This run uses the IHP SG13G2 PDK with a modified .lib file. The gates' delay, capacitance and power values were changed, so the results differ from those of the original IHP SG13G2. The other PDK files (.lef, .gds, wire RC) are unchanged.

**src/rtl/updown_counter_pkg.sv**
```systemverilog
// rtl/updown_counter_pkg.sv - shared types and event codes for the up/down counter
package updown_counter_pkg;

    typedef enum logic {
        DIR_DOWN = 1'b0,
        DIR_UP   = 1'b1
    } dir_e;

    typedef enum logic {
        MODE_WRAP = 1'b0,
        MODE_SAT  = 1'b1
    } mode_e;

    localparam logic [1:0] EV_NONE = 2'd0;
    localparam logic [1:0] EV_OVF  = 2'd1;
    localparam logic [1:0] EV_UNF  = 2'd2;

endpackage

```
**src/rtl/ce_prescaler.sv**
```systemverilog
// rtl/ce_prescaler.sv - divides qualified ce cycles into one tick every PRESCALE hits
module ce_prescaler #(
    parameter int PRESCALE = 1
) (
    input  logic clk,
    input  logic rst_n,
    input  logic ce,
    input  logic clr,
    output logic tick
);

    localparam int PW = (PRESCALE > 1) ? $clog2(PRESCALE) : 1;
    localparam logic [PW-1:0] LAST = PW'(PRESCALE - 1);

    logic [PW-1:0] r_cnt;
    logic          w_last;

    assign w_last = (r_cnt == LAST);
    assign tick   = ce && !clr && w_last;

    always_ff @(posedge clk or negedge rst_n) begin
        if (!rst_n) begin
            r_cnt <= '0;
        end else if (clr) begin
            r_cnt <= '0;
        end else if (ce) begin
            r_cnt <= w_last ? '0 : r_cnt + PW'(1);
        end
    end

endmodule

```
**src/rtl/updown_counter_mod.sv**
```systemverilog
// rtl/updown_counter_mod.sv - up/down counter with runtime limit, step, wrap/saturate and sticky flags
module updown_counter_mod
    import updown_counter_pkg::*;
#(
    parameter int WIDTH    = 16,
    parameter int STEP_W   = 4,
    parameter int PRESCALE = 1
) (
    input  logic              clk,
    input  logic              rst_n,
    input  logic              load_n,
    input  logic [WIDTH-1:0]  data_load,
    input  logic              up_down,
    input  logic              ce,
    input  logic [STEP_W-1:0] step,
    input  logic [WIDTH-1:0]  limit,
    input  logic              sat_mode,
    input  logic              clr_flags,
    output logic [WIDTH-1:0]  count_out,
    output logic              max_count,
    output logic              zero_flag,
    output logic              ovf_pulse,
    output logic              unf_pulse,
    output logic              ovf_sticky,
    output logic              unf_sticky
);

    localparam logic [WIDTH:0] ONE_X = {{WIDTH{1'b0}}, 1'b1};

    logic [WIDTH-1:0] r_count;
    logic             r_ovf_pulse;
    logic             r_unf_pulse;
    logic             r_ovf_sticky;
    logic             r_unf_sticky;

    logic             w_load;
    logic             w_clamp;
    logic             w_ce_q;
    logic             w_tick;
    logic [WIDTH:0]   w_lim_x;
    logic [WIDTH:0]   w_cnt_x;
    logic [WIDTH:0]   w_step_x;
    logic [WIDTH:0]   w_s;
    logic [WIDTH:0]   w_sum;
    logic [WIDTH-1:0] w_next;
    logic [1:0]       w_event;
    dir_e             w_dir;
    mode_e            w_mode;

    assign w_load  = !load_n;
    assign w_clamp = load_n && (r_count > limit);
    // Load and clamp cycles must not advance the prescaler
    assign w_ce_q  = ce && load_n && !w_clamp;
    assign w_dir   = dir_e'(up_down);
    assign w_mode  = mode_e'(sat_mode);

    ce_prescaler #(
        .PRESCALE (PRESCALE)
    ) u_prescaler (
        .clk   (clk),
        .rst_n (rst_n),
        .ce    (w_ce_q),
        .clr   (w_load),
        .tick  (w_tick)
    );

    always_comb begin
        w_lim_x  = {1'b0, limit};
        w_cnt_x  = {1'b0, r_count};
        w_step_x = (WIDTH+1)'(step);
        w_s      = (w_step_x > w_lim_x) ? w_lim_x : w_step_x;
        w_sum    = w_cnt_x + w_s;
        w_next   = r_count;
        w_event  = EV_NONE;
        if (w_tick && (w_s != '0)) begin
            if (w_dir == DIR_UP) begin
                if (w_sum <= w_lim_x) begin
                    w_next = WIDTH'(w_sum);
                end else begin
                    w_event = EV_OVF;
                    w_next  = (w_mode == MODE_SAT) ? limit
                                                   : WIDTH'(w_sum - w_lim_x - ONE_X);
                end
            end else begin
                if (w_cnt_x >= w_s) begin
                    w_next = WIDTH'(w_cnt_x - w_s);
                end else begin
                    w_event = EV_UNF;
                    w_next  = (w_mode == MODE_SAT) ? '0
                                                   : WIDTH'(w_cnt_x + w_lim_x + ONE_X - w_s);
                end
            end
        end
    end

    always_ff @(posedge clk or negedge rst_n) begin
        if (!rst_n) begin
            r_count      <= '0;
            r_ovf_pulse  <= 1'b0;
            r_unf_pulse  <= 1'b0;
            r_ovf_sticky <= 1'b0;
            r_unf_sticky <= 1'b0;
        end else begin
            if (w_load) begin
                r_count <= (data_load > limit) ? limit : data_load;
            end else if (w_clamp) begin
                r_count <= limit;
            end else begin
                r_count <= w_next;
            end
            r_ovf_pulse <= (w_event == EV_OVF);
            r_unf_pulse <= (w_event == EV_UNF);
            // A same-cycle event overrides the clear
            if (w_event == EV_OVF) begin
                r_ovf_sticky <= 1'b1;
            end else if (clr_flags) begin
                r_ovf_sticky <= 1'b0;
            end
            if (w_event == EV_UNF) begin
                r_unf_sticky <= 1'b1;
            end else if (clr_flags) begin
                r_unf_sticky <= 1'b0;
            end
        end
    end

    assign count_out  = r_count;
    assign max_count  = (r_count == limit);
    assign zero_flag  = (r_count == '0);
    assign ovf_pulse  = r_ovf_pulse;
    assign unf_pulse  = r_unf_pulse;
    assign ovf_sticky = r_ovf_sticky;
    assign unf_sticky = r_unf_sticky;

endmodule

```
**config.mk**
```make
export PLATFORM = ihp-sg13g2
export DESIGN_NAME = updown_counter_mod
export DESIGN_NICKNAME = d
export VERILOG_FILES = /design/src/rtl/updown_counter_pkg.sv /design/src/rtl/ce_prescaler.sv /design/src/rtl/updown_counter_mod.sv
export SDC_FILE = /design/constraint.sdc
export NUM_CORES = 1
export LEC_CHECK = 0
export BUFFER_PORTS_ARGS = -buffer_cell sg13g2_buf_2
export CELL_PAD_IN_SITES_DETAIL_PLACEMENT = 1
export CELL_PAD_IN_SITES_GLOBAL_PLACEMENT = 2
export CORE_MARGIN = 25
export CORE_UTILIZATION = 40
export DETAILED_ROUTE_END_ITERATION = 8
export LIB_FILES = /design/modified/sg13g2_stdcell_typ_1p20V_25C.lib
export PLACE_DENSITY = 0.93
export SYNTH_ARGS = -nofsm -noshare
export SYNTH_HDL_FRONTEND = slang
export SYNTH_HIERARCHICAL = 1
export SYNTH_SLANG_ARGS = --single-unit
```
**constraint.sdc**
```tcl
create_clock -name clk -period 4.7 [get_ports clk]
set_input_delay 0.235 -clock clk [delete_from_list [all_inputs] [get_ports clk]]
set_output_delay 0.235 -clock clk [all_outputs]
set_load 0.02 [all_outputs]
```
**ihp-sg13g2_excerpts/config.mk**
```make
# Excerpt of ihp-sg13g2/config.mk
# A value set with ?= is a default, which the design's own settings replace.
export DONT_USE_CELLS += \
sg13g2_lgcp_1 \
sg13g2_sighold \
sg13g2_slgcp_1 \
sg13g2_dfrbp_2
export IO_PLACER_V ?= Metal2
export IO_PLACER_H ?= Metal3
export CORE_MARGIN ?= 17.5
export PLACE_DENSITY ?= 0.65
export MIN_ROUTING_LAYER    ?= Metal2
export MAX_ROUTING_LAYER    ?= Metal5
```
**ihp-sg13g2_excerpts/tech.lef**
```lef
# Excerpt of ihp-sg13g2/lef/sg13g2_tech.lef
LAYER Metal1
  TYPE ROUTING ;
  DIRECTION HORIZONTAL ;
  PITCH 0.42 ;
  WIDTH 0.16 ;
END Metal1
LAYER Metal2
  TYPE ROUTING ;
  DIRECTION VERTICAL ;
  PITCH 0.48 ;
  WIDTH 0.20 ;
END Metal2
LAYER Metal3
  TYPE ROUTING ;
  DIRECTION HORIZONTAL ;
  PITCH 0.42 ;
  WIDTH 0.20 ;
END Metal3
LAYER Metal4
  TYPE ROUTING ;
  DIRECTION VERTICAL ;
  PITCH 0.48 ;
  WIDTH 0.20 ;
END Metal4
LAYER Metal5
  TYPE ROUTING ;
  DIRECTION HORIZONTAL ;
  PITCH 0.42 ;
  WIDTH 0.20 ;
END Metal5
# Excerpt of ihp-sg13g2/lef/sg13g2_stdcell.lef
SITE CoreSite
  CLASS CORE ;
  SIZE 0.48 BY 3.78 ;
END CoreSite
```
**ihp-sg13g2_excerpts/setRC.tcl**
```tcl
# Excerpt of ihp-sg13g2/setRC.tcl
# Resistance in kohm and capacitance in pF, per um of wire. Final timing uses extracted values instead.
set_layer_rc -layer Metal2 -resistance 2.53519E-03 -capacitance 1.69121E-04
set_layer_rc -layer Metal3 -resistance 1.54329E-03 -capacitance 1.82832E-04
set_layer_rc -layer Metal4 -resistance 6.31424E-04 -capacitance 1.66454E-04
set_layer_rc -layer Metal5 -resistance 6.84051E-04 -capacitance 8.57431E-05
set_wire_rc -signal -resistance 2.07259E-03 -capacitance 1.73072E-04
set_wire_rc -clock -resistance 2.48603E-03 -capacitance 1.44812E-04
```
**ihp-sg13g2_excerpts/modified/cells.lib**
```liberty
/* modified .lib (not the original values) */
/* Excerpt of the modified library that the flow read. It holds, for a selection of cell families,
   the type with the most total area after synthesis (run 1). Some cells of the worst setup path
   after synthesis (run 1) are included. Delay tables are given for some arcs of that path, cut to
   the rows and columns near its slews and loads. Where several tables fit an arc's edges, the
   slowest sets its delay; tables that set no delay on this path are left out. The other tables are
   samples, cut to their first index points. Other cells, attributes and tables are omitted. */
/* /design/modified/sg13g2_stdcell_typ_1p20V_25C.lib (modified) */
library (sg13g2_stdcell_typ_1p20V_25C) {
  delay_model : table_lookup;
  capacitive_load_unit (1,pf);
  leakage_power_unit : "1pW";
  time_unit : "1ns";
  voltage_unit : "1V";
  nom_voltage : 1.2;
  power_lut_template (POWER_7x7ds1) {
    variable_1 : input_transition_time;
    variable_2 : total_output_net_capacitance;
  }
  lu_table_template (TIMING_DELAY_7x7ds1) {
    variable_1 : input_net_transition;
    variable_2 : total_output_net_capacitance;
  }
  cell (sg13g2_a221oi_1) {
    area : 14.5152;
    cell_leakage_power : 67.8781;
    pin (Y) {
      direction : "output";
      function : "!((A1*A2)+(B1*B2)+C1)";
      max_capacitance : 0.3;
      timing () {
        related_pin : "B2";
        timing_sense : negative_unate;
        timing_type : combinational;
        when : "(A1 * !A2 * B1 * !C1)";
        cell_rise (TIMING_DELAY_7x7ds1) {
          index_1 ("0.0186, 0.0966");
          index_2 ("0.001, 0.0234");
          values ( \
            "0.095529, 0.273141", \
            "0.121278, 0.300455" \
          );
        }
      }
    }
    pin (A1) {
      direction : "input";
      capacitance : 0.00332254;
    }
    pin (A2) {
      direction : "input";
      capacitance : 0.00336277;
    }
    pin (B1) {
      direction : "input";
      capacitance : 0.00327547;
    }
    pin (B2) {
      direction : "input";
      capacitance : 0.00338306;
    }
    pin (C1) {
      direction : "input";
      capacitance : 0.00319861;
    }
  }
  cell (sg13g2_and2_1) {
    area : 9.072;
    cell_leakage_power : 74.3094;
    pin (X) {
      direction : "output";
      function : "(A*B)";
      max_capacitance : 0.3;
    }
    pin (A) {
      direction : "input";
      capacitance : 0.00302565;
    }
    pin (B) {
      direction : "input";
      capacitance : 0.00301798;
    }
  }
  cell (sg13g2_and4_1) {
    area : 14.5152;
    pin (X) {
      direction : "output";
      function : "(A*B*C*D)";
      max_capacitance : 0.3;
      timing () {
        related_pin : "D";
        timing_sense : positive_unate;
        timing_type : combinational;
        cell_rise (TIMING_DELAY_7x7ds1) {
          index_1 ("0.174, 0.3294, 0.6408");
          index_2 ("0.001, 0.0234");
          values ( \
            "0.159925, 0.231559", \
            "0.186751, 0.260689", \
            "0.226821, 0.304876" \
          );
        }
      }
    }
    pin (A) {
      direction : "input";
      capacitance : 0.00282003;
    }
    pin (B) {
      direction : "input";
      capacitance : 0.00296999;
    }
    pin (C) {
      direction : "input";
      capacitance : 0.00296452;
    }
    pin (D) {
      direction : "input";
      capacitance : 0.00297399;
    }
  }
  cell (sg13g2_buf_1) {
    area : 7.2576;
    cell_leakage_power : 63.9839;
    pin (X) {
      direction : "output";
      function : "A";
      max_capacitance : 0.3;
    }
    pin (A) {
      direction : "input";
      capacitance : 0.00298767;
    }
  }
  cell (sg13g2_buf_4) {
    area : 14.5152;
    pin (X) {
      direction : "output";
      function : "A";
      max_capacitance : 1.2;
      timing () {
        related_pin : "A";
        timing_sense : positive_unate;
        timing_type : combinational;
        cell_fall (TIMING_DELAY_7x7ds1) {
          index_1 ("0.0186, 0.0966");
          index_2 ("0.001, 0.0936");
          values ( \
            "0.0618202, 0.12538", \
            "0.0988466, 0.163404" \
          );
        }
      }
    }
    pin (A) {
      direction : "input";
      capacitance : 0.00488684;
    }
  }
  cell (sg13g2_dfrbpq_1) {
    area : 48.9888;
    cell_leakage_power : 296.099;
    pin (Q) {
      direction : "output";
      function : "IQ";
      max_capacitance : 0.3;
      timing () {
        related_pin : "CLK";
        timing_sense : non_unate;
        timing_type : rising_edge;
        cell_rise (TIMING_DELAY_7x7ds1) {
          index_1 ("0.0186, 0.0966, 0.174");
          index_2 ("0.001, 0.0234");
          values ( \
            "0.121923, 0.172814", \
            "0.151229, 0.202568", \
            "0.171251, 0.222495" \
          );
        }
      }
    }
    pin (CLK) {
      direction : "input";
      capacitance : 0.00360058;
    }
    pin (D) {
      direction : "input";
      capacitance : 0.00184551;
    }
    pin (RESET_B) {
      direction : "input";
      capacitance : 0.00661266;
    }
    ff (IQ,IQN) {
      clear : "RESET_B'";
      clocked_on : "CLK";
      next_state : "D";
    }
  }
  cell (sg13g2_inv_1) {
    area : 5.4432;
    cell_leakage_power : 30.8716;
    pin (Y) {
      direction : "output";
      function : "!(A)";
      max_capacitance : 0.3;
      timing () {
        related_pin : "A";
        timing_sense : negative_unate;
        timing_type : combinational;
        cell_rise (TIMING_DELAY_7x7ds1) {
          index_1 ("0.0186, 0.0966, 0.174");
          index_2 ("0.001, 0.0234, 0.039");
          values ( \
            "0.0156292, 0.0645216, 0.0973841", \
            "0.0302734, 0.096808, 0.13098", \
            "0.0375891, 0.122383, 0.16054" \
          );
        }
      }
    }
    pin (A) {
      direction : "input";
      capacitance : 0.00275275;
    }
  }
  cell (sg13g2_mux2_1) {
    area : 18.144;
    cell_leakage_power : 145.34;
    pin (X) {
      direction : "output";
      function : "(!S*A0)+(S*A1)";
      max_capacitance : 0.3;
      timing () {
        related_pin : "A0";
        timing_sense : positive_unate;
        timing_type : combinational;
        cell_rise (TIMING_DELAY_7x7ds1) {
          index_1 ("0.0186, 0.0966");
          index_2 ("0.001, 0.0234, 0.039");
          values ( \
            "0.0738744, 0.139909, 0.181417", \
            "0.107082, 0.173428, 0.215026" \
          );
        }
      }
    }
    pin (A0) {
      direction : "input";
      capacitance : 0.00286397;
    }
    pin (A1) {
      direction : "input";
      capacitance : 0.00297115;
    }
    pin (S) {
      direction : "input";
      capacitance : 0.00520182;
    }
  }
  cell (sg13g2_nand2_1) {
    area : 7.2576;
    cell_leakage_power : 37.373;
    pin (Y) {
      direction : "output";
      function : "!(A*B)";
      max_capacitance : 0.3;
      timing () {
        related_pin : "B";
        timing_sense : negative_unate;
        timing_type : combinational;
        cell_fall (TIMING_DELAY_7x7ds1) {
          index_1 ("0.174, 0.3294, 0.6408");
          index_2 ("0.001, 0.0234");
          values ( \
            "0.0628755, 0.166905", \
            "0.0784831, 0.210448", \
            "0.0992162, 0.278201" \
          );
        }
      }
      internal_power () {
        related_pin : "B";
        rise_power (POWER_7x7ds1) {
          index_1 ("0.0186, 0.0966");
          index_2 ("0.001, 0.0234");
          values ( \
            "0.00174552, 0.00187754", \
            "0.00160901, 0.00175573" \
          );
        }
      }
    }
    pin (A) {
      direction : "input";
      capacitance : 0.00337654;
    }
    pin (B) {
      direction : "input";
      capacitance : 0.0034844;
    }
  }
  cell (sg13g2_nor2_1) {
    area : 7.2576;
    cell_leakage_power : 58.0465;
    pin (Y) {
      direction : "output";
      function : "!(A+B)";
      max_capacitance : 0.3;
      timing () {
        related_pin : "A";
        timing_sense : negative_unate;
        timing_type : combinational;
        cell_fall (TIMING_DELAY_7x7ds1) {
          index_1 ("0.0966, 0.174, 0.3294, 0.6408");
          index_2 ("0.001, 0.0234");
          values ( \
            "0.0632671, 0.151594", \
            "0.0818109, 0.195133", \
            "0.10663, 0.260821", \
            "0.140129, 0.357417" \
          );
        }
      }
      internal_power () {
        related_pin : "B";
        rise_power (POWER_7x7ds1) {
          index_1 ("0.0186, 0.0966");
          index_2 ("0.001, 0.0234");
          values ( \
            "0.00197527, 0.00234472", \
            "0.0019015, 0.00212074" \
          );
        }
      }
    }
    pin (A) {
      direction : "input";
      capacitance : 0.00279743;
    }
    pin (B) {
      direction : "input";
      capacitance : 0.00268554;
    }
  }
  cell (sg13g2_o21ai_1) {
    area : 9.072;
    cell_leakage_power : 83.5824;
    pin (Y) {
      direction : "output";
      function : "!((A1+A2)*B1)";
      max_capacitance : 0.3;
      timing () {
        related_pin : "B1";
        timing_sense : negative_unate;
        timing_type : combinational;
        when : "(!A1 * A2)";
        cell_fall (TIMING_DELAY_7x7ds1) {
          index_1 ("0.0966, 0.174, 0.3294");
          index_2 ("0.001, 0.0234");
          values ( \
            "0.054911, 0.176448", \
            "0.0667215, 0.212564", \
            "0.081832, 0.268255" \
          );
        }
      }
      internal_power () {
        related_pin : "B1";
        rise_power (POWER_7x7ds1) {
          index_1 ("0.0186, 0.0966");
          index_2 ("0.001, 0.0234, 0.039");
          values ( \
            "0.00131187, 0.00170969, 0.00170378", \
            "0.00119306, 0.00152686, 0.00155704" \
          );
        }
      }
    }
    pin (A1) {
      direction : "input";
      capacitance : 0.00293325;
    }
    pin (A2) {
      direction : "input";
      capacitance : 0.00290632;
    }
    pin (B1) {
      direction : "input";
      capacitance : 0.00279238;
    }
  }
  cell (sg13g2_or3_1) {
    area : 12.7008;
    cell_leakage_power : 90.223;
    pin (X) {
      direction : "output";
      function : "(A+B+C)";
      max_capacitance : 0.3;
      timing () {
        related_pin : "A";
        timing_sense : positive_unate;
        timing_type : combinational;
        cell_fall (TIMING_DELAY_7x7ds1) {
          index_1 ("0.0966, 0.174");
          index_2 ("0.001, 0.0234, 0.039");
          values ( \
            "0.169571, 0.249176, 0.2897", \
            "0.189557, 0.270416, 0.310981" \
          );
        }
      }
    }
    pin (A) {
      direction : "input";
      capacitance : 0.0033725;
    }
    pin (B) {
      direction : "input";
      capacitance : 0.00328592;
    }
    pin (C) {
      direction : "input";
      capacitance : 0.003124;
    }
  }
  cell (sg13g2_xnor2_1) {
    area : 14.5152;
    cell_leakage_power : 136.337;
    pin (Y) {
      direction : "output";
      function : "!(A^B)";
      max_capacitance : 0.3;
    }
    pin (A) {
      direction : "input";
      capacitance : 0.00635262;
    }
    pin (B) {
      direction : "input";
      capacitance : 0.00574979;
    }
  }
  cell (sg13g2_xor2_1) {
    area : 14.5152;
    pin (X) {
      direction : "output";
      function : "(A^B)";
      max_capacitance : 0.3;
      timing () {
        related_pin : "B";
        timing_sense : non_unate;
        timing_type : combinational;
        cell_rise (TIMING_DELAY_7x7ds1) {
          index_1 ("0.0186, 0.0966");
          index_2 ("0.0234, 0.039");
          values ( \
            "0.212416, 0.317026", \
            "0.249746, 0.354873" \
          );
        }
      }
    }
    pin (A) {
      direction : "input";
      capacitance : 0.00649216;
    }
    pin (B) {
      direction : "input";
      capacitance : 0.00580324;
    }
  }
}
```
(results with the modified .lib)
-- Use of the excerpt's cells after synthesis (run 1)
- cells by type (library cell ; count ; total area (um^2)):
    o21ai_1 ; 140 ; 1270.1
    nor2_1 ; 140 ; 1016.1
    nand2_1 ; 139 ; 1008.8
    xnor2_1 ; 68 ; 987.0
    dfrbpq_1 ; 20 ; 979.8
    a221oi_1 ; 56 ; 812.9
    buf_1 ; 77 ; 558.8
    mux2_1 ; 19 ; 344.7
    and2_1 ; 34 ; 308.4
    inv_1 ; 55 ; 299.4
    or3_1 ; 17 ; 215.9
    xor2_1 ; 12 ; 174.2
    buf_4 ; 8 ; 116.1
    and4_1 ; 5 ; 72.6
    types not in the excerpt (23) ; 392 ; 4041.3
    all cells ; 1182 ; 12206.1

-- Worst setup path after synthesis (run 1), arc by arc
OpenSTA, ideal clock, no wires.
- path type: input to register
- arrival at the input port: 0.2350 ns
- arc by arc (library cell ; pins ; edge in and out ; slew at the input (ns) ; load (pF) ; arc delay (ns) ; arrival at the output (ns)):
    buf_4 ; A->X ; fall->fall ; 0.0000 ; 0.0248 ; 0.0692 ; 0.3042
    nor4_1 ; C->Y ; fall->rise ; 0.0328 ; 0.0067 ; 0.2089 ; 0.5132
    and4_1 ; D->X ; rise->rise ; 0.2145 ; 0.0051 ; 0.1801 ; 0.6933
    buf_4 ; A->X ; rise->rise ; 0.0426 ; 0.0299 ; 0.1063 ; 0.7996
    a22oi_1 ; A2->Y ; rise->fall ; 0.0469 ; 0.0047 ; 0.0671 ; 0.8667
    buf_4 ; A->X ; fall->fall ; 0.0505 ; 0.0248 ; 0.0934 ; 0.9601
    nor4_2 ; B->Y ; fall->rise ; 0.0343 ; 0.0159 ; 0.2470 ; 1.2071
    nand2_1 ; B->Y ; rise->fall ; 0.2404 ; 0.0114 ; 0.1236 ; 1.3306
    xor2_1 ; B->X ; fall->rise ; 0.0864 ; 0.0240 ; 0.2492 ; 1.5798
    nor2_1 ; A->Y ; rise->fall ; 0.2624 ; 0.0033 ; 0.1099 ; 1.6897
    a221oi_1 ; B1->Y ; fall->rise ; 0.0762 ; 0.0129 ; 0.1988 ; 1.8885
    a21o_1 ; A2->X ; rise->rise ; 0.2043 ; 0.0065 ; 0.1486 ; 2.0371
    a221oi_1 ; B1->Y ; rise->fall ; 0.0412 ; 0.0094 ; 0.0817 ; 2.1188
    or3_1 ; A->X ; fall->fall ; 0.1068 ; 0.0110 ; 0.2078 ; 2.3266
    and2_1 ; B->X ; fall->fall ; 0.0616 ; 0.0047 ; 0.0770 ; 2.4036
    buf_4 ; A->X ; fall->fall ; 0.0230 ; 0.0379 ; 0.0893 ; 2.4929
    buf_8 ; A->X ; fall->fall ; 0.0429 ; 0.0330 ; 0.0851 ; 2.5780
    a221oi_1 ; A1->Y ; fall->rise ; 0.0284 ; 0.0029 ; 0.1131 ; 2.6911
    o21ai_1 ; B1->Y ; rise->fall ; 0.0966 ; 0.0033 ; 0.0675 ; 2.7586
    a221oi_1 ; B2->Y ; fall->rise ; 0.0493 ; 0.0018 ; 0.1123 ; 2.8709
- data arrival time: 2.8709 ns
- data required time: 4.5934 ns
- setup slack: 1.7225 ns

(results with the modified .lib)
==> parameters.txt, run 1 <==
Parameter                              Value

Critical path
  Critical path peak fanout ... 8
  CP Class ... input pin to flip-flop
  Required time of the critical path ... roughly 4800 ps
  Worst path cell trace ... buf_2 -> nor4_1 -> and4_1 -> buf_1 -> nand2_1 -> o21ai_1 -> xnor2_1 -> a221oi_1 -> buf_1 -> nand2_1 -> nand3_1 -> a221oi_1 -> a21o_1 -> a221oi_1 -> or3_1 -> nand2_1 -> buf_1 -> nor3_1 -> nor4_1 -> nor3_1
  Critical path data arrival time ... 4100 ps
  Crit path max-delay cell type ... sg13g2_nor4_1
  Sort of element at the end of the critical path ... flip-flop
  Type of element launching the critical path ... input pin
  Biggest cell delay along the critical path ... roughly 470 ps

Clocking
  Total CTS buffers ... 5
  CTS tree ... done
  Reg clk slew, reported paths ... roughly 30 ps
  Clock sink count ... 20
  Buffer cell driving the clock tree root ... sg13g2_buf_8
  Maximum level of the CTS H-tree ... 2
  Maximum buffer depth of the clock tree ... 2
  Number of setup buffers added after CTS ... 0
  Cts hold-fix bufs ... 0
  Cells resized by post-CTS repair ... 0
  Source-to-sink clock delay at the later pin of the worst-skew pair ... between 150 and 200 ps

Cells and area
  Diode insertion count for antenna repair ... 0
  Proportion of layout cells with a drive suffix above 1 ... 6.891%
  Area growth from synthesis to layout ... 4.444%
  Nets@finish ... between 1k and 1.5k
  Final core utilization ... a little over two fifths
  Filler cell count ... between 2k and 2.5k
  Design area ... between 0.01 and 0.015 mm^2

Routing
  Antenna violation net count after detailed routing ... 0
  Detailed-routed wire length on Metal4 ... about 2300 um
  Wire per inst ... about 33 um
  Remaining DRCs ... 0
  Count of TritonRoute iterations in the first routing pass ... 5
  DR iter-0 viols ... 614
  Number of vias per cell after detailed routing ... 7.120
  Total routed wire length on the Metal2 layer ... 19330 um
  Total routed wirelength ... 40860 um
  Via count of the routed design ... 8886
  Wire length on Metal3 ... 19150 um

Placement
  Routability congestion estimate ... 0.5230
  Placed cell areas ... 0.01263 mm^2
  Detailed placement HPWL ... 34050 um
  Number of I/O port buffers ... 64

Synth
  Library cell with the largest summed area after synthesis ... sg13g2_o21ai_1
  Number of distinct library cells after synthesis ... 37
  Top cells by area in the synthesized netlist ... sg13g2_o21ai_1 (10%), sg13g2_nor2_1 (8.3%), sg13g2_nand2_1 (8.3%)
  Average instance area after synthesis ... just over 10 um^2
  Net count after synthesis ... ~1.2k
  Flops & latches, synth ... 20
  Post-synth top flop ... sg13g2_dfrbpq_1
  Area share of the largest cell type after synthesis ... about a tenth
  Number of warnings printed during yosys synthesis ... 4
  Post-synthesis instance area ... roughly 0.012 mm^2
  Count of mapped cells out of synthesis ... between 1k and 1.5k
  Share of the yosys chip area belonging to registers ... about 8.0%
  Commonest cells in the synthesized netlist ... sg13g2_nor2_1 (140), sg13g2_o21ai_1 (140), sg13g2_nand2_1 (139)

Timing
  Worst-Margin Slew ... 601.0 ps
  FMAX ... approximately 250 MHz
  RSZ-0062 raised after global routing ... no
  Setup TNS ... 0 ps
  Finish-stage setup viols ... 0
  Pins over their fanout limit ... 0
  Post-Route Hold Slack ... roughly 240 ps
  Hold Fails Final Rpt ... 0
  Headroom to the max-slew limit ... around 76%
  Clock Skews ... ~3.0 ps
  Fin crit period ... around 4000 ps
  Final Cycle Share ... 86.03%
  Final Slew Violations ... 0

Floorplanning
  Area inside the core boundary ... 0.02964 mm^2
  Number of placement rows ... 45
  Initial Utilization ... around 40%
  Area of the die ... 0.05049 mm^2
  Tapcells ... 0
  Height of the chip ... around 220 um
  Die width ... around 220 um
  # IOs ... 65

Outcome
  Status ... finished, final reports clean

Hold path
  HP Class ... flip-flop to flip-flop

Global route
  Global-route wire length before repair ... slightly above 60000 um
  Largest net degree at the start of global routing ... 9
  GRT Util Overall ... approximately 10%
  Leftover overflow at the end of global routing ... 0
  Via count of the first global-routing pass ... 8842
  Number of antenna violations at the first check in global routing ... 0

Run
  Max-capacitance violation count ... 0

Pwr
  Highest ir drop seen on vdd ... ~2.2 mV
  Standby leakage power ... around 390 nW
  Pwr dens ... approximately 140 mW/mm^2
-- power by group --
group | total (mW) | internal (mW) | switching (mW)
clock | 0.154 | 0.0875 | 0.0664
combinational | 1.39 | 0.463 | 0.928
sequential | 0.303 | 0.259 | 0.0430
total | 1.85 | 0.810 | 1.04
-- worst paths after layout --
| path | start | endpoint | slack [ps] | depth (start not counted) |
|---|---|---|---|---|
| max in group asynchronous | rst_n | count_out[3]$_DFFE_PN0P_ | 3980 | 2 |
| min | unf_sticky$_DFFE_PN0P_ | unf_sticky$_DFFE_PN0P_ | 240 | 2 |
| max | limit[12] | count_out[13]$_DFFE_PN0P_ | 660 | 20 |
| min reg2reg | unf_sticky$_DFFE_PN0P_ | unf_sticky$_DFFE_PN0P_ | 240 | 2 |
| max reg2reg | count_out[1]$_DFFE_PN0P_ | count_out[14]$_DFFE_PN0P_ | 690 | 17 |
| min in group asynchronous | rst_n | count_out[11]$_DFFE_PN0P_ | 320 | 1 |
-- cell usage in the layout, fill, tap and decap left out, types with 6 or more instances in the layout --
master and instances:
sg13g2_nand3_1 49, sg13g2_a22oi_1 32, sg13g2_o21ai_1 140, sg13g2_dfrbpq_1 20, sg13g2_nor2_1 140, sg13g2_nand3b_1 9, sg13g2_nor3_1 35, sg13g2_a21oi_1 87
sg13g2_and3_1 10, sg13g2_or4_1 6, sg13g2_xor2_1 12, sg13g2_a221oi_1 56, sg13g2_nor2b_1 12, sg13g2_buf_1 100, sg13g2_or2_1 16, sg13g2_buf_2 64
sg13g2_nand2_1 139, sg13g2_nand4_1 25, sg13g2_inv_1 55, sg13g2_a21o_1 28, sg13g2_nor4_1 20, sg13g2_and2_1 34, sg13g2_or3_1 17, sg13g2_xnor2_1 68
sg13g2_mux2_1 19, sg13g2_nand2b_1 28
-- kinds of logic after synthesis --
logic type      Yosys count  synth area share [%]
buf+inv                 159                 9.736
mux                      19                 2.824
xor+xnor                 80                 9.513
flops                    20                 8.027
compound gates          344                 29.41
simple gates            560                 40.49
-- layer usage --
metal   GRT usage, %  vias up  part of all wire, %
Metal5             0        -                 0.10
Metal4        0.6362        4                  5.7
Metal3         17.26      328                   47
Metal2         24.19     4235                   47
Metal1             -     4319                    -
-- through the flow --
step | total power, mW | std cells | setup WS, ps
2_1_floorplan | 1.291 | 1182 | 1723
3_3_place_gp | 1.630 | 1243 | 510.6
3_5_place_dp | 1.660 | 1243 | 435.4
4_1_cts | 1.817 | 1248 | 606.2
5_1_grt | 1.980 | 1248 | 249.1
6_report | 1.848 | 1248 | 656.5
-- cell type report --
type | count | area, um^2 | share of cell area [%]
clock buffer | 5 | 117.9 | 0.9250
inverter | 56 | 306.6 | 2.405
multi-input combinational | 1003 | 10040 | 78.74
sequential | 20 | 979.8 | 7.685
timing repair buffer | 164 | 1306 | 10.25
-- worst max-delay path: cells and delay by family --
kind            cells  cell delay [ps]
compound gates      5              890
xor+xnor            1              330
simple gates       10             1910
buf+inv             4              700
-- state kept, by name, summed over array words and instances (netlist names) --
register    count
count_out      16
ovf_pulse       1
ovf_sticky      1
unf_sticky      1
unf_pulse       1
No activity file was read; power rests on OpenSTA's default activity.
==> inputs of run 2 (changes only) <==
ABC_AREA = 1   (was not set)
CORE_UTILIZATION = 37   (was 40)
PLACE_DENSITY = 0.92   (was 0.93)
SLEW_MARGIN = 15   (was not set)
(results with the modified .lib)
==> run 2 against run 1 <==
  * Synthesized cell count fell by 12%
  * Clock-buffer cell count did not move
  * Combinational power fell by 19%
  * Sequential share of layout area rose by 2.0 points
  * Via count fell by 26%
  * Fmax rose by 12%
  * Setup slack improved by 420 ps
  * Critical path depth rose by 14
  * Clock skew rose by 1.2 ps
  * Wire length fell by 28%
  * Critical endpoint is now count_out[7]$_DFFE_PN0P_
  * Largest power group unchanged
==> parameters.txt, run 2 <==
Parameter                              Value

Cells and area
  Diode insertion count for antenna repair ... 0 (unchanged)
  Number of standard cells in the layout, taps in and fillers out ... 1115 (was 1248)
  Leading cell type in the layout, fill and taps excluded ... sg13g2_nand2_1
  Nets@finish ... 1160 (was 1293)
  Area growth from synthesis to layout ... 4.457% (was 4.444%)
  Max FFs per register ... 16 (unchanged)
  Leading cell types in the layout, fill and taps excluded ... sg13g2_nand2_1 (321), sg13g2_inv_1 (168), sg13g2_nand3_1 (94) (was sg13g2_nor2_1 (140), sg13g2_o21ai_1 (140), sg13g2_nand2_1 (139))
  Proportion of layout cells with a drive suffix above 1 ... 13.90% (was 6.891%)
  Design area ... 0.01012 mm^2 (was 0.01275 mm^2)
  Filler cell count ... 2218 (was 2467)

Floorplanning
  Initial Utilization ... 37.84% (was 41.19%)
  Die width ... 211.8 um (was 224.7 um)
  Area inside the core boundary ... 0.02560 mm^2 (was 0.02964 mm^2)
  Height of the chip ... 211.8 um (was 224.7 um)
  Number of placement rows ... 42 (was 45)
  # IOs ... 65 (unchanged)
  Tapcells ... 0 (unchanged)
  Area of the die ... 0.04487 mm^2 (was 0.05049 mm^2)

Critical path
  Type of element launching the critical path ... input pin (unchanged)
  Number of cells on the worst reg-to-reg path ... 29 (was 17)
  CP Class ... input pin to flip-flop (unchanged)
  Required time of the critical path ... 4760 ps (was 4750 ps)
  Sort of element at the end of the critical path ... flip-flop (unchanged)
  Critical path peak fanout ... 8 (unchanged)
  Crit path max-delay cell type ... sg13g2_nand4_1 (was sg13g2_nor4_1)
  Biggest cell delay along the critical path ... 270 ps (was 470 ps)
  Critical path data arrival time ... 3680 ps (was 4100 ps)
  Most used cell, CP ... sg13g2_nand2_2

Synth
  Number of warnings printed during yosys synthesis ... 4 (unchanged)
  Count of mapped cells out of synthesis ... 1043 (was 1182)
  Net count after synthesis ... 1086 (was 1225)
  Flops & latches, synth ... 20 (unchanged)
  Library cell with the largest summed area after synthesis ... sg13g2_nand2_1 (was sg13g2_o21ai_1)
  Commonest cells in the synthesized netlist ... sg13g2_nand2_1 (321), sg13g2_inv_1 (168), sg13g2_nand3_1 (94) (was sg13g2_nor2_1 (140), sg13g2_o21ai_1 (140), sg13g2_nand2_1 (139))
  Dominant cell by count in the synthesized netlist ... sg13g2_nand2_1
  Post-synth top flop ... sg13g2_dfrbpq_1 (unchanged)
  Average instance area after synthesis ... 9.289 um^2 (was 10.33 um^2)
  Top cells by area in the synthesized netlist ... sg13g2_nand2_1 (24%), sg13g2_dfrbpq_1 (10%), sg13g2_inv_1 (9.4%) (was sg13g2_o21ai_1 (10%), sg13g2_nor2_1 (8.3%), sg13g2_nand2_1 (8.3%))
  Number of distinct library cells after synthesis ... 35 (was 37)
  Share of the yosys chip area belonging to registers ... 10.11% (was 8.027%)
  Area share of the largest cell type after synthesis ... 24.05% (was 10.41%)
  Post-synthesis instance area ... 0.009689 mm^2 (was 0.01221 mm^2)

Routing
  Total routed wire length on the Metal2 layer ... 14720 um (was 19330 um)
  Detailed-routed wire length on Metal4 ... 982 um (was 2335 um)
  Wire per inst ... 26.53 um (was 32.74 um)
  Via count of the routed design ... 6610 (was 8886)
  Wire length on Metal3 ... 13880 um (was 19150 um)
  Number of vias per cell after detailed routing ... 5.928 (was 7.120)
  DR iter-0 viols ... 404 (was 614)
  Total routed wirelength ... 29590 um (was 40860 um)
  Count of TritonRoute iterations in the first routing pass ... 4 (was 5)
  Remaining DRCs ... 0 (unchanged)
  Antenna violation net count after detailed routing ... 0 (unchanged)

Clocking
  Maximum level of the CTS H-tree ... 2 (unchanged)
  Clock sink count ... 20 (unchanged)
  Maximum buffer depth of the clock tree ... 2 (unchanged)
  Number of setup buffers added after CTS ... 0 (unchanged)
  Reg clk slew, reported paths ... 30 ps (about the same)
  Buffer cell driving the clock tree root ... sg13g2_buf_8 (unchanged)
  Total CTS buffers ... 5 (unchanged)
  Source-to-sink clock delay at the later pin of the worst-skew pair ... 160 ps (about the same)
  CTS tree ... done (unchanged)
  Cts hold-fix bufs ... 0 (unchanged)
  Cells resized by post-CTS repair ... 0 (unchanged)

Pwr
  Total power of the final layout ... 1.607 mW (was 1.848 mW)
  Design internal power ... 0.7181 mW (was 0.8103 mW)
  Sw frac ... 55.28% (was 56.14%)
  Pwr dens ... 158.7 mW/mm^2 (was 145.0 mW/mm^2)
  Combinational share of power ... 70.1% (was 75.3%)
  Reported net switching power ... 0.8881 mW (was 1.037 mW)
  Highest ir drop seen on vdd ... 8.689 mV (was 2.198 mV)
  Sequential cell fraction of total power ... 20.2% (was 16.4%)
  Clock Power Share ... 9.7% (was 8.3%)
  Standby leakage power ... 341.8 nW (was 385.4 nW)

Timing
  RSZ-0062 raised after global routing ... no (unchanged)
  Min setup slack post-route ... 1080 ps (was 656.5 ps)
  Final Slew Violations ... 0 (unchanged)
  FMAX ... 276.2 MHz (was 247.3 MHz)
  Headroom to the max-slew limit ... 81.14% (was 76.03%)
  Fin crit period ... 3620 ps (was 4044 ps)
  Clock Skews ... 4.222 ps (was 2.999 ps)
  Pins over their fanout limit ... 0 (unchanged)
  Hold Fails Final Rpt ... 0 (unchanged)
  Finish-stage setup viols ... 0 (unchanged)
  Final Cycle Share ... 77.03% (was 86.03%)
  Setup TNS ... 0 ps (unchanged)
  Worst-Margin Slew ... 472.9 ps (was 601.0 ps)

Placement
  Detailed placement HPWL ... 25380 um (was 34050 um)
  Pre-CTS worst setup slack ... 972.8 ps (was 435.4 ps)
  Number of I/O port buffers ... 64 (unchanged)
  Placed cell areas ... 0.01000 mm^2 (was 0.01263 mm^2)
  Placed cells ... 1110 (was 1243)
  Routability congestion estimate ... 0.4953 (was 0.5230)

Hold path
  HP Class ... input pin to flip-flop (was flip-flop to flip-flop)
  Hold path depth ... 2 (unchanged)

Global route
  Via count of the first global-routing pass ... 6913 (was 8842)
  Largest net degree at the start of global routing ... 9 (unchanged)
  Number of antenna violations at the first check in global routing ... 0 (unchanged)
  Leftover overflow at the end of global routing ... 0 (unchanged)
  Global-route wire length before repair ... 45770 um (was 61910 um)
  GRT Util Overall ... 8.730% (was 10.33%)

Run
  Max-capacitance violation count ... 0 (unchanged)

Outcome
  Status ... finished, final reports clean (unchanged)
-- run 2: cell types whose count changed in the layout (fill, tap and decap cells not counted), sizes merged, moves of 48 or more --
cell	delta
a221oi	-56
buf	-57
inv	+128
nand2	+221
nor2	-102
o21ai	-57
xnor2	-48
-- run 2: worst max-delay path: cells and delay by family --
family | cells | cell delay, ps
AOI/OAI and AO/OA | 2 | 180
and+or+nand+nor | 25 | 2540
buffers and inverters | 7 | 710
-- run 2: power groups by stage --
stage / Sequential (mW) / Clock, mW / Combinational, mW
final: 0.325 / 0.156 / 1.13
after global routing: 0.332 / 0.164 / 1.27
after CTS: 0.325 / 0.158 / 1.13
after detailed placement: 0.327 / 0 / 1.12
after global placement: 0.326 / 0 / 1.10
after floorplan: 0.322 / 0 / 0.848
-- run 2: path summary, 6_finish.rpt --
kind | from | endpoint | slack, ps
max in group asynchronous | rst_n | count_out[5]$_DFFE_PN0P_ | 3990
setup reg to reg | count_out[0]$_DFFE_PN0P_ | count_out[7]$_DFFE_PN0P_ | 1680
setup / recovery | limit[14] | count_out[7]$_DFFE_PN0P_ | 1080
hold reg to reg | unf_sticky$_DFFE_PN0P_ | unf_sticky$_DFFE_PN0P_ | 240
hold / removal | clr_flags | ovf_sticky$_DFFE_PN0P_ | 230
min in group asynchronous | rst_n | count_out[11]$_DFFE_PN0P_ | 300
-- run 2: stage by stage --
stage	hold WS (ps)	util [%]
after floorplan	262.1	-
after global placement	227.7	39.07
after detailed placement	232.6	39.07
after CTS	217.1	39.53
after global routing	230.4	39.53
final	227.8	39.53
-- run 2: cells by family after synthesis --
| group | after synthesis | synth area share, % |
|---|---|---|
| buffers and inverters | 224 | 16.87 |
| flip-flops | 20 | 10.11 |
| AO/OA/AOI/OAI | 190 | 18.93 |
| XOR/XNOR | 23 | 3.446 |
| AND/OR/NAND/NOR | 586 | 50.64 |
-- run 2: final cells by class --
| type | count | area, um^2 | area share (%) |
|---|---|---|---|
| Clock buffer | 5 | 117.9 | 1.165 |
| Inverter | 184 | 1056 | 10.43 |
| Sequential cell | 20 | 979.8 | 9.681 |
| Multi-Input combinational cell | 799 | 7074 | 69.90 |
| Timing Repair Buffer | 107 | 892.7 | 8.820 |
-- run 2: metal layers --
| metal | vias to the layer above | global-route usage (%) | share of wire (%) |
|---|---|---|---|
| Metal5 | - | 0 | 0 |
| Metal1 | 3439 | - | - |
| Metal2 | 3048 | 20.78 | 50 |
| Metal3 | 123 | 14.69 | 47 |
| Metal4 | 0 | 0.06823 | 3.3 |
==> inputs of run 3 (changes only) <==
CORE_UTILIZATION = 35   (was 37)
PLACE_DENSITY = 0.87   (was 0.92)
clock period = 3.8 ns   (was 4.7 ns; I/O delays follow)
(results with the modified .lib)
==> run 3 against run 2 <==
  * Core utilization shrank 1.8 points
  * Cell area grew 0.36%
  * First-iteration DRC count shrank 30%
  * Largest cell class unchanged
  * Flip-flop and latch count is the same
  * Sequential share of layout area is essentially flat
  * Wire length grew 2.7%
  * Register-to-register slack lost 740 ps
  * Final cell count grew 0.36%
  * Non-clock buffer count grew 4
  * Sequential power grew 25%
==> parameters.txt, run 3 (synthesized netlist as in run 2, its figures left out) <==
Parameter                              Value

Floorplanning
  Number of placement rows ... 43 (was 42)
  Height of the chip ... 216.4 um (was 211.8 um)
  Tapcells ... 0 (unchanged)
  Die width ... 216.4 um (was 211.8 um)
  Initial Utilization ... 36.00% (was 37.84%)
  # IOs ... 65 (unchanged)
  Area inside the core boundary ... 0.02692 mm^2 (was 0.02560 mm^2)
  Area of the die ... 0.04682 mm^2 (was 0.04487 mm^2)

Clocking
  Cells resized by post-CTS repair ... 0 (unchanged)
  CTS tree ... done (unchanged)
  Total CTS buffers ... 5 (unchanged)
  Reg clk slew, reported paths ... 40 ps (was 30 ps)
  Maximum level of the CTS H-tree ... 2 (unchanged)
  Buffer cell driving the clock tree root ... sg13g2_buf_8 (unchanged)
  Source-to-sink clock delay at the later pin of the worst-skew pair ... 160 ps (about the same)
  Clock sink count ... 20 (unchanged)
  Maximum buffer depth of the clock tree ... 2 (unchanged)

Timing
  Final Slew Violations ... 0 (unchanged)
  RSZ-0062 raised after global routing ... no (unchanged)
  Fin crit period ... ~3300 ps
  Hold Fails Final Rpt ... 0 (unchanged)
  Setup TNS ... 0 ps (unchanged)
  Clock Skews ... 4.427 ps (was 4.222 ps)
  Finish-stage setup viols ... 0 (unchanged)
  Headroom to the max-slew limit ... 81.22% (was 81.14%)
  Worst-Margin Slew ... 470.8 ps (was 472.9 ps)
  Pins over their fanout limit ... 0 (unchanged)
  FMAX ... between 300 and 400 MHz
  Final Cycle Share ... about 87%

Critical path
  Most used cell, CP ... sg13g2_nand2_2 (unchanged)
  Biggest cell delay along the critical path ... 220 ps (was 270 ps)
  Crit path max-delay cell type ... sg13g2_buf_1 (was sg13g2_nand4_1)
  Required time of the critical path ... 3870 ps (was 4760 ps)
  Type of element launching the critical path ... input pin (unchanged)
  Critical path peak fanout ... 8 (unchanged)
  Critical path data arrival time ... 3370 ps (was 3680 ps)
  Sort of element at the end of the critical path ... flip-flop (unchanged)
  CP Class ... input pin to flip-flop (unchanged)

Placement
  Placed cell areas ... 0.01002 mm^2 (was 0.01000 mm^2)
  Routability congestion estimate ... 0.5010 (was 0.4953)
  Number of I/O port buffers ... 64 (unchanged)
  Detailed placement HPWL ... 25780 um (was 25380 um)

Routing
  Total routed wirelength ... 30380 um (was 29590 um)
  Number of vias per cell after detailed routing ... 6.002 (was 5.928)
  DR iter-0 viols ... 281 (was 404)
  Count of TritonRoute iterations in the first routing pass ... 5 (was 4)
  Via count of the routed design ... 6716 (was 6610)
  Remaining DRCs ... 0 (unchanged)
  Wire per inst ... 27.15 um (was 26.53 um)
  Antenna violation net count after detailed routing ... 0 (unchanged)

Cells and area
  Diode insertion count for antenna repair ... 0 (unchanged)
  Area used by multi-input combinational logic ... 0.007074 mm^2 (unchanged)
  Design area ... 0.01016 mm^2 (was 0.01012 mm^2)
  Final core utilization ... 37.74% (was 39.53%)
  Proportion of layout cells with a drive suffix above 1 ... 13.94% (was 13.90%)
  Register Area ... 979.8 um^2 (unchanged)
  Filler cell count ... 2340 (was 2218)
  Leading cell types in the layout, fill and taps excluded ... sg13g2_nand2_1 (321), sg13g2_inv_1 (168), sg13g2_nand3_1 (94) (unchanged)
  Max FFs per register ... 16 (unchanged)
  Nets@finish ... 1164 (was 1160)
  Leading cell type in the layout, fill and taps excluded ... sg13g2_nand2_1 (unchanged)
  Area growth from synthesis to layout ... 4.831% (was 4.457%)

Global route
  Metal4 GRT Util ... 0% (was 0.06823%)
  Via count of the first global-routing pass ... 6953 (was 6913)
  Metal3 global-route usage ... 14.62% (was 14.69%)
  Largest net degree at the start of global routing ... 9 (unchanged)
  Number of antenna violations at the first check in global routing ... 0 (unchanged)
  GRT Util Overall ... 8.404% (was 8.730%)
  Global-route wire length before repair ... 46240 um (was 45770 um)
  Busiest grt layer ... Metal2 (unchanged)
  Leftover overflow at the end of global routing ... 0 (unchanged)
  Routing usage on Metal2 ... 19.44% (was 20.78%)

Run
  Max-capacitance violation count ... 0 (unchanged)

Pwr
  Highest ir drop seen on vdd ... 7.446 mV (was 8.689 mV)
  Standby leakage power ... 371.0 nW (was 341.8 nW)
  Pwr dens ... 197.2 mW/mm^2 (was 158.7 mW/mm^2)

Outcome
  Status ... finished, final reports clean (unchanged)

Hold path
  HP Class ... input pin to flip-flop (unchanged)
## run 3: changes by cell type in the layout (fill, tap and decap cells not counted), sizes merged
cell,previous run,this run
buf,112,116
## run 3: timing repair
| action | CTS | global route |
|---|---|---|
| setup buffers | 0 | 2 |
| setup endpoints to repair | 0 | 8 |
| hold buffers | 0 | 0 |
## run 3: final timing paths
kind,slack (ps),cells after the start,endpoint,start
worst max register to register,940,30,count_out[6]$_DFFE_PN0P_,count_out[0]$_DFFE_PN0P_
worst min register to register,240,2,ovf_sticky$_DFFE_PN0P_,ovf_sticky$_DFFE_PN0P_
min in group asynchronous,270,1,ovf_pulse$_DFF_PN0_,rst_n
worst min-delay path,180,2,ovf_sticky$_DFFE_PN0P_,clr_flags
max in group asynchronous,3100,2,count_out[6]$_DFFE_PN0P_,rst_n
worst max-delay path,500,36,count_out[6]$_DFFE_PN0P_,limit[12]
## run 3: layout make-up
| type | count | area share, % |
|---|---|---|
| clock buffers | 5 | 1.161 |
| inverters | 184 | 10.40 |
| multi-input cells | 799 | 69.65 |
| flip-flops and latches | 20 | 9.646 |
| repair buffers | 111 | 9.146 |
## run 3: layer usage
layer	vias up	wire (um)
Metal2	3143	15070
Metal1	3448	-
Metal5	-	0
Metal3	125	14540
Metal4	0	768
## run 3: power breakdown
group          switching (mW)  total (mW)  internal, mW
Combinational           0.950        1.40         0.451
Clock                  0.0862       0.195         0.108
Sequential             0.0756       0.406         0.331
Total                    1.11        2.00         0.890
## run 3: worst max-delay path, delay by kind of cell
family	cells	cell delay, ps
simple gates	27	2410
buf+inv	7	620
compound gates	2	170
## run 3: through the flow
stage	worst slack (ps)	instances	hold WS, ps	power (mW)
3_5_place_dp	211.9	1112	241.6	1.795
2_1_floorplan	1078	1043	262.1	1.447
6_report	497.4	1119	179.8	2.003
3_3_place_gp	359.2	1112	229.1	1.775
5_1_grt	95.83	1119	171.8	2.190
4_1_cts	360.8	1117	171.1	1.997
